$ cat src/rtl/mult4_share_ctrl_pkg.sv
// Shared definitions for the shared 4x4 multiplier controller: FSM encoding,
// datapath widths and the legal settle-window range.
package mult4_share_ctrl_pkg;

    localparam int unsigned OP_W       = 4;
    localparam int unsigned PROD_W     = 8;
    localparam int unsigned SETTLE_MIN = 1;
    localparam int unsigned SETTLE_MAX = 15;
    localparam int unsigned CNT_W      = 4;

    typedef enum logic [1:0] {
        ST_IDLE = 2'd0,
        ST_WAIT = 2'd1,
        ST_DONE = 2'd2
    } state_e;

endpackage

$ cat src/rtl/mult4_share_ctrl_rr_pick2.sv
// Combinational two-way round-robin pick: a lone requester wins, and on a tie
// the requester that was not granted last time wins.
module rr_pick2 (
    input  logic req0,
    input  logic req1,
    input  logic last,
    output logic gnt_valid,
    output logic winner
);

    assign gnt_valid = req0 | req1;
    assign winner    = (req0 & req1) ? ~last : req1;

endmodule

$ cat src/rtl/mult4_share_ctrl.sv
// Arbitrates two requesters onto one external 4x4 multiplier, holds its inputs
// for SETTLE_CYCLES, then captures the product and pulses the winner's done.
module mult4_share_ctrl
    import mult4_share_ctrl_pkg::*;
#(
    parameter int unsigned SETTLE_CYCLES = 2
) (
    input  logic              clk,
    input  logic              rst,
    input  logic              req0,
    input  logic              req1,
    input  logic [OP_W-1:0]   a0,
    input  logic [OP_W-1:0]   b0,
    input  logic [OP_W-1:0]   a1,
    input  logic [OP_W-1:0]   b1,
    output logic              done0,
    output logic              done1,
    output logic [PROD_W-1:0] prod0,
    output logic [PROD_W-1:0] prod1,
    output logic              busy,
    output logic [OP_W-1:0]   mul_a,
    output logic [OP_W-1:0]   mul_b,
    input  logic [PROD_W-1:0] mul_z
);

    localparam logic [CNT_W-1:0] CNT_LOAD = CNT_W'(SETTLE_CYCLES - 1);

    state_e             state_q, state_d;
    logic [CNT_W-1:0]   cnt_q, cnt_d;
    logic               last_q, last_d;
    logic               winner_q, winner_d;
    logic [OP_W-1:0]    mul_a_q, mul_a_d;
    logic [OP_W-1:0]    mul_b_q, mul_b_d;
    logic [PROD_W-1:0]  prod0_q, prod0_d;
    logic [PROD_W-1:0]  prod1_q, prod1_d;
    logic               done0_q, done0_d;
    logic               done1_q, done1_d;
    logic               busy_q, busy_d;
    logic               gnt_valid_s;
    logic               pick_s;

    rr_pick2 u_pick (
        .req0      (req0),
        .req1      (req1),
        .last      (last_q),
        .gnt_valid (gnt_valid_s),
        .winner    (pick_s)
    );

    // Next-state and output computation; done and busy are precomputed so they
    // leave the block straight from flops.
    always_comb begin
        state_d  = state_q;
        cnt_d    = cnt_q;
        last_d   = last_q;
        winner_d = winner_q;
        mul_a_d  = mul_a_q;
        mul_b_d  = mul_b_q;
        prod0_d  = prod0_q;
        prod1_d  = prod1_q;
        done0_d  = 1'b0;
        done1_d  = 1'b0;
        case (state_q)
            ST_IDLE: begin
                if (gnt_valid_s) begin
                    mul_a_d  = pick_s ? a1 : a0;
                    mul_b_d  = pick_s ? b1 : b0;
                    cnt_d    = CNT_LOAD;
                    last_d   = pick_s;
                    winner_d = pick_s;
                    state_d  = ST_WAIT;
                end else begin
                    state_d  = ST_IDLE;
                end
            end
            ST_WAIT: begin
                if (cnt_q != {CNT_W{1'b0}}) begin
                    cnt_d = cnt_q - {{(CNT_W-1){1'b0}}, 1'b1};
                end else begin
                    if (winner_q) begin
                        prod1_d = mul_z;
                        done1_d = 1'b1;
                    end else begin
                        prod0_d = mul_z;
                        done0_d = 1'b1;
                    end
                    state_d = ST_DONE;
                end
            end
            ST_DONE: begin
                state_d = ST_IDLE;
            end
            default: begin
                state_d = ST_IDLE;
            end
        endcase
        busy_d = (state_d != ST_IDLE);
    end

    // State register with synchronous reset; reset abandons any operation.
    always_ff @(posedge clk) begin
        if (rst) begin
            state_q  <= ST_IDLE;
            cnt_q    <= {CNT_W{1'b0}};
            last_q   <= 1'b1;
            winner_q <= 1'b0;
            mul_a_q  <= {OP_W{1'b0}};
            mul_b_q  <= {OP_W{1'b0}};
            prod0_q  <= {PROD_W{1'b0}};
            prod1_q  <= {PROD_W{1'b0}};
            done0_q  <= 1'b0;
            done1_q  <= 1'b0;
            busy_q   <= 1'b0;
        end else begin
            state_q  <= state_d;
            cnt_q    <= cnt_d;
            last_q   <= last_d;
            winner_q <= winner_d;
            mul_a_q  <= mul_a_d;
            mul_b_q  <= mul_b_d;
            prod0_q  <= prod0_d;
            prod1_q  <= prod1_d;
            done0_q  <= done0_d;
            done1_q  <= done1_d;
            busy_q   <= busy_d;
        end
    end

    assign done0 = done0_q;
    assign done1 = done1_q;
    assign prod0 = prod0_q;
    assign prod1 = prod1_q;
    assign busy  = busy_q;
    assign mul_a = mul_a_q;
    assign mul_b = mul_b_q;

endmodule

$ cat config.mk
export PLATFORM = asap7
export DESIGN_NAME = mult4_share_ctrl
export DESIGN_NICKNAME = d
export VERILOG_FILES = /design/src/rtl/mult4_share_ctrl_pkg.sv /design/src/rtl/mult4_share_ctrl_rr_pick2.sv /design/src/rtl/mult4_share_ctrl.sv
export SDC_FILE = /design/constraint.sdc
export NUM_CORES = 1
export LEC_CHECK = 0
export ABC_AREA = 1
export BUFFER_PORTS_ARGS = -buffer_cell BUFx2_ASAP7_75t_R
export CAP_MARGIN = 20
export CORE_MARGIN = 1
export CORE_UTILIZATION = 48
export CORNER = TC
export DETAILED_ROUTE_END_ITERATION = 10
export PLACE_DENSITY = 0.76
export SLEW_MARGIN = 20
export SYNTH_ARGS = -nofsm -noshare
export SYNTH_HDL_FRONTEND = slang
export SYNTH_HIERARCHICAL = 1
export SYNTH_MINIMUM_KEEP_SIZE = 0
export SYNTH_SLANG_ARGS = --single-unit
$ cat constraint.sdc
# times in ps, capacitances in fF
create_clock -name clk -period 206 [get_ports clk]
set_input_delay 30.9 -clock clk [delete_from_list [all_inputs] [get_ports clk]]
set_output_delay 30.9 -clock clk [all_outputs]
set_load 1 [all_outputs]
==> results of run 1 <==
-- worst max-delay path, cell delays in order (launching register included) --
cell      delay [ps]
DFFHQNx1          61
NAND2x1           28
NOR2x2            25
NAND3x2           24
BUFx6f            26
OAI21x1           16
NOR2x2            12
-- final timing paths --
| kind | from | slack, ps | end |
|---|---|---|---|
| setup / recovery | cnt_q[2] | 0.7 | prod1[1] |
| setup reg to reg | cnt_q[2] | 0.7 | prod1[1] |
| hold reg to reg | mul_b[2] | 65 | mul_b[2] |
| hold / removal | mul_z[6] | 3 | prod1[6] |
-- sequential cells by signal, indices dropped and copies added (netlist names) --
register,cells
last_q,1
done1,1
prod0,8
mul_b,4
state_q,2
cnt_q,4
done0,1
prod1,8
mul_a,4
winner_q,1
busy,1
-- power by group through the flow --
stage | Clock (mW) | Combinational [mW] | Sequential [mW]
floorplan | 0 | 0.134 | 0.256
global placement | 0 | 0.183 | 0.255
detailed placement | 0 | 0.185 | 0.255
CTS | 0.104 | 0.191 | 0.246
global route | 0.110 | 0.201 | 0.247
finish | 0.102 | 0.192 | 0.246
-- per-layer routing --
layer,track usage,wire (µm),up-vias
M7,0,0,-
M6,0,0,0
M5,0.0190,8,0
M4,0.0373,55,18
M3,0.117,191,81
M2,0.128,161,855
M1,-,-,787
-- through the flow --
stage	hold slack, ps	setup TNS (ps)	total power [mW]	instances
4_1_cts	0.176	0	0.540	337
3_3_place_gp	61.7	-9.69	0.438	324
5_1_grt	1.63	-37.5	0.558	343
3_5_place_dp	62.1	-79.8	0.440	324
6_report	3.07	0	0.540	343
2_1_floorplan	39.8	-283	0.391	206
-- synth_stat cells, types with 3 or more instances --
cell	n
BUFx2	5
DFFHQNx1	35
OAI21x1	17
AO21x1	10
OA21x2	11
NAND3x1	4
NOR2x2	18
NOR2x1	3
NAND2x1	13
INVx1	45
AOI21x1	14
AND2x2	17
-- layout make-up --
class	instances	area, µm²	area share
clock buffers	8	0.583	0.0170
multi-input cells	116	13.3	0.386
inverters	47	2.08	0.0607
flip-flops and latches	35	10.2	0.298
well taps	54	1.57	0.0458
repair buffers	83	6.63	0.193
-- kinds of logic after synthesis --
kind of cell,synth area share
AND/OR/NAND/NOR,0.278
AO/OA/AOI/OAI,0.221
buffers and inverters,0.116
flip-flops,0.386
-- what timing repair did --
item | in CTS | in global routing
pin swaps | 2 | 2
hold endpoints to repair | 0 | 8
setup buffers | 5 | 1
hold buffers | 0 | 5
setup endpoints to repair | 18 | 13
resized for setup | 0 | 1
gates cloned | 0 | 0
==> impl_results.md, run 1 <==
- Outcome: finished, final reports clean
- Max Clock Freq: between 4000 and 5000 MHz
- Die height: 9.43 µm
- Switching pwr: 0.174 mW
- Core box area: 53.9 µm²
- Max_cap viols: 0
- H-tree Lvls: 2
- Pwr/cell area: 15700 nW/µm²
- Routed WL: 416 µm
- Max VDD drop: around 3500 µV
- 1st-iter DRT viols: 27
- Ys async rst share: 0
- Critical Path Sink Type: flop
- Worst Path Class, Setup: reg -> reg
- Max Slew Vio Count: 0
- Area share of the largest cell type after synthesis: 0.386
- Setup crit start kind: flop
- Synth unique cells: 21
- Routability cong.: 0.509
- Average routed wire per standard cell: 1.21 µm
- Share of total power in sequential cells: 0.455
- Post-route core utilization: 0.637
- Post-DP HPWL: approximately 330 µm
- Die area: 88.8 µm²
- Fillers: about 310
- Boundary pin count: between 50 and 60
- Max clock buf depth: 2
- Clock sinks: 35
- Final Hold Vio Count: 0
- Drt drc: 0
- Clk_skew: 3.83 ps
- CTS tree: built
- Post-route cell area: between 30 and 40 µm²
- Gr usage total: 0.0616
- WP data arrival: 244 ps
- Setup ws final: 0.707 ps
- FF+latch count, synth: 35
- Port Buffers: 54
- Chip width: around 9.4 µm
- Skew-Pair Late Insertion Delay: 51 ps
- Worst hold path stage count: 3
- Largest net degree at the start of global routing: 22
- RSZ-0062 raised after global routing: yes
- Min-delay worst type: in -> reg
- Relative slew slack: 0.848
- CTS root buffer: BUFx2
- Via density: around 5
- Register-to-Register Path Depth: 6
- Setup Viol. Count Final: 0
- Proportion of layout cells with a drive suffix above 1: 0.516
- Proportion of power drawn by combinational gates: 0.356
- Post-synth top area cell: DFFHQNx1
- P&R area growth vs syn: 29.8%
- Synthesis warning total: 33
- Row count: 27
- GRT overflow: 0
- P_int: approximately 0.37 mW
- Leak: 30.6 nW
- Mean Syn Cell Area: between 0.1 and 0.15 µm²
- Minimum clock period: 205 ps
- Sw Ratio: 0.322
- Pre-CTS setup slack: -6.17 ps
- Clock slew at reported path FFs: between 20 and 30 ps
- Final worst-path cycle share: 0.997
- Clock Power Share: 0.189
- ANT nets after route: 0
- Vias after detailed routing: about 1700
- Area contributors post-synth: DFFHQNx1 (39%), NOR2x2 (9.9%), OAI21x1 (7.5%)
- Total CTS buffers: 5
- Most frequent cells in the layout: BUFx2 (67), INVx1 (45), DFFHQNx1 (34)
- Worst Tran Pin Value: 48.5 ps
- Number of diodes: 0
- Worst Path Required: 245 ps
- Top FF cell, synth: DFFHQNx1
- Starting density of the core: 0.491
- Sequential-to-total area share from yosys stat: 0.386
- Cell area after synthesis: about 26 µm²
- Peak fanout along the critical path: 12
- Post-Synthesis Cells: slightly above 200
- Placed Area: between 30 and 40 µm²
- Mapped Nets: between 200 and 250
- Commonest non-fill, non-tap cell in the layout: BUFx2
- Vias in the first global route: 1704
- First-pass GRT wire length: 707 µm
- TritonRoute pass-1 iters: 2
- Final #Nets: 316
No activity file was read; power rests on OpenSTA's default activity.
==> run 2, diff against run 1 <==
Settings changed: SYNTH_HIERARCHICAL 1 to default, SYNTH_MINIMUM_KEEP_SIZE 0 to default.
==> impl_results.md, run 2 <==
- Drt drc: 0 (unchanged)
- Synthesis warning total: 1 (-97%)
- Slowest stage delay, CP: 60 ps (about the same)
- Min-delay worst type: in -> reg
- Hold path start: rst
- Placed Area: 31.9 µm² (-2.5%)
- Chip width: 9.35 µm (-0.76%)
- TritonRoute pass-1 iters: 4 (+2)
- Worst Path Required: 245 ps (about the same)
- Row count: 26 (-3.7%)
- Max clock buf depth: 2 (unchanged)
- Routed WL: 445 µm (+7.0%)
- Most frequent cells in the layout: BUFx2 (83), INVx1 (35), DFFHQNx1 (35)
- Fillers: 258 (-17%)
- M3 routed WL: 214 µm (+12%)
- Crit path launch: state_q[0]
- Worst Hold End: last_q
- Cell repeated most along the worst path: NOR2x2
- Clock slew at reported path FFs: 31 ps (about the same)
- Critical Path Sink Type: flop
- Post-CTS sizing: 0 (unchanged)
- End of the worst register-to-register path: prod1[0]
- H-tree Lvls: 2 (unchanged)
- RSZ-0062 raised after global routing: yes
- Core box area: 51.2 µm² (-5.1%)
- Via density: 5.23 (+3.1%)
- Relative slew slack: 0.799 (-0.0489)
- Cell area after synthesis: 26.0 µm² (-1.9%)
- Gr usage total: 0.0694 (+0.00774)
- Ys async rst share: 0 (unchanged)
- Area contributors post-synth: DFFHQNx1 (39%), NOR2x2 (10%), AOI21x1 (9.0%)
- Mapped Nets: 222 (-5.1%)
- Die area: 87.5 µm² (-1.5%)
- Starting density of the core: 0.507 (+0.0164)
- Max Slew Vio Count: 0 (unchanged)
- Slowest CP cell: DFFHQNx1
- Synth cell count leaders: DFFHQNx1 (35), INVx1 (35), AOI21x1 (20)
- Number of diodes: 0 (unchanged)
- Final worst-path cycle share: 0.971 (-0.0252)
- Sequential-to-total area share from yosys stat: 0.393 (+0.00758)
- WP data arrival: 240 ps (-5 ps)
- Max VDD drop: 3220 µV (-8.3%)
- Synth unique cells: 22 (+4.8%)
- Boundary pin count: 55 (unchanged)
- GRT overflow: 0 (unchanged)
- Post-route cell area: 34.9 µm² (+1.5%)
- Die height: 9.35 µm (-0.76%)
- Top delay family on crit path: simple AND/OR/NAND/NOR gates
- FF+latch count, synth: 35 (unchanged)
- Port Buffers: 54 (unchanged)
- P&R area growth vs syn: 34.4%
- Register-to-Register Path Depth: 6 (unchanged)
- Area share of the largest cell type after synthesis: 0.393 (+0.00758)
- Setup TNS: 0 ps (unchanged)
- Commonest non-fill, non-tap cell in the layout: BUFx2
- M4 routed WL: 44 µm (-20%)
- Top FF cell, synth: DFFHQNx1
- Largest net degree at the start of global routing: 18 (-18%)
- Post-DP HPWL: 335 µm (+0.21%)
- Pwr/cell area: 15800 nW/µm² (+0.59%)
- Clk_skew: 3.68 ps (-0.148 ps)
- Outcome: finished, final reports clean
- Max_cap viols: 0 (unchanged)
- Worst hold path stage count: 3 (unchanged)
- Max Clock Freq: 5000 MHz (+2.6%)
- Critical path buffers and inverters: 2 (+1)
- Vias after detailed routing: 1790 (+2.8%)
- CTS tree: built
- 1st-iter DRT viols: 17 (-37%)
- Worst Tran Pin Value: 64.2 ps (+15.6 ps)
- Total CTS buffers: 5 (unchanged)
- Crit path cell chain: BUFx3, NOR2x2, NAND3x2, BUFx6f, OAI21x1, NOR2x2
- Clock sinks: 35 (unchanged)
- Wl on M2: 156 µm (-3.1%)
- Peak fanout along the critical path: 8 (-4)
- Minimum clock period: 200 ps (-5.20 ps)
- First-pass GRT wire length: 775 µm (+9.6%)
- Post-Synthesis Cells: 194 (-5.8%)
- Setup crit start kind: flop
- Vias in the first global route: 1885 (+11%)
- CTS root buffer: BUFx2
- R2r startpoint: state_q[0]
- Worst Path Class, Setup: reg -> reg
- Skew-Pair Late Insertion Delay: 51 ps (about the same)
- R2R Setup Slk: 6 ps (+5 ps)
- Routability cong.: 0.505 (-0.79%)
- Average routed wire per standard cell: 1.30 µm (+7.3%)
- ANT nets after route: 0 (unchanged)
- Final Hold Vio Count: 0 (unchanged)
- Post-synth top area cell: DFFHQNx1
- Mean Syn Cell Area: 0.134 µm² (+4.1%)
- Final #Nets: 318 (+0.63%)
- Proportion of layout cells with a drive suffix above 1: 0.517 (+0.00167)
- Setup Viol. Count Final: 0 (unchanged)
- Leak: 30.8 nW (+0.50%)
[run 2: cell count changes after synthesis, sizes merged, moves of 2 or more]
| cell | change |
|---|---|
| AOI21 | +6 |
| INV | -10 |
| NOR2 | +2 |
| OA21 | -9 |
| OA211 | -2 |
| OAI21 | +2 |
[run 2: where the power goes]
group / total [mW] / switching [mW] / internal, mW
Clock: 0.119 / 0.0651 / 0.0538
Combinational: 0.189 / 0.0971 / 0.0915
Sequential: 0.244 / 0.0115 / 0.232
Total: 0.551 / 0.174 / 0.378
[run 2: cells by family after synthesis]
logic type | Yosys count | share of synthesized area
AOI/OAI and AO/OA | 51 | 0.217
xor gates and xnor gates | 1 | 0.00618
buffers and inverters | 44 | 0.100
DFF | 35 | 0.393
and+or+nand+nor | 63 | 0.284
[run 2: worst min-delay path, delay by kind of cell]
kind                   cells  cell delay, ps
buffers and inverters      2              36
and+or+nand+nor            1              13
[run 2: cell type report]
type	instances	area (µm²)	share of cell area
Multi-Input combinational cell	115	13.2	0.377
Sequential cell	35	10.2	0.293
Timing Repair Buffer	96	7.67	0.220
Inverter	37	1.65	0.0472
Tap cell	52	1.52	0.0435
Clock buffer	7	0.685	0.0196
[run 2: how the worst max path moves through the flow]
stage	endpoint	slack (ps)	cells past startpoint
CTS	prod0[5]	0.7	6
finish	prod1[0]	6	6
detailed placement	prod0[5]	-9	5
global placement	prod0[6]	-3	5
global route	prod1[5]	-3	6
floorplan	prod0[0]	-10	6
[run 2: routing by layer]
layer  track usage  share of wire
M2           0.134           0.35
M3           0.135           0.48
M4          0.0403          0.099
M5          0.0313          0.065
M6               0              0
M7               0              0
[run 2: timing repair]
item                       4_1_cts  5_1_grt
hold buffers                    24        0
hold endpoints to repair        24        0
setup buffers                    2        3
setup endpoints to repair        8       16
pin swaps                        1       13
[run 2: metrics by stage]
step	std cells	hold WS [ps]	utilization	total power [mW]	worst slack, ps
finish	342	12.8	0.681	0.551	5.90
global route	342	8.31	0.681	0.571	-3.48
CTS	339	10.6	0.676	0.554	0.709
detailed placement	306	57.5	0.623	0.430	-9.22
global placement	306	57.2	0.623	0.428	-3.03
floorplan	194	39.5	-	0.384	-10.1
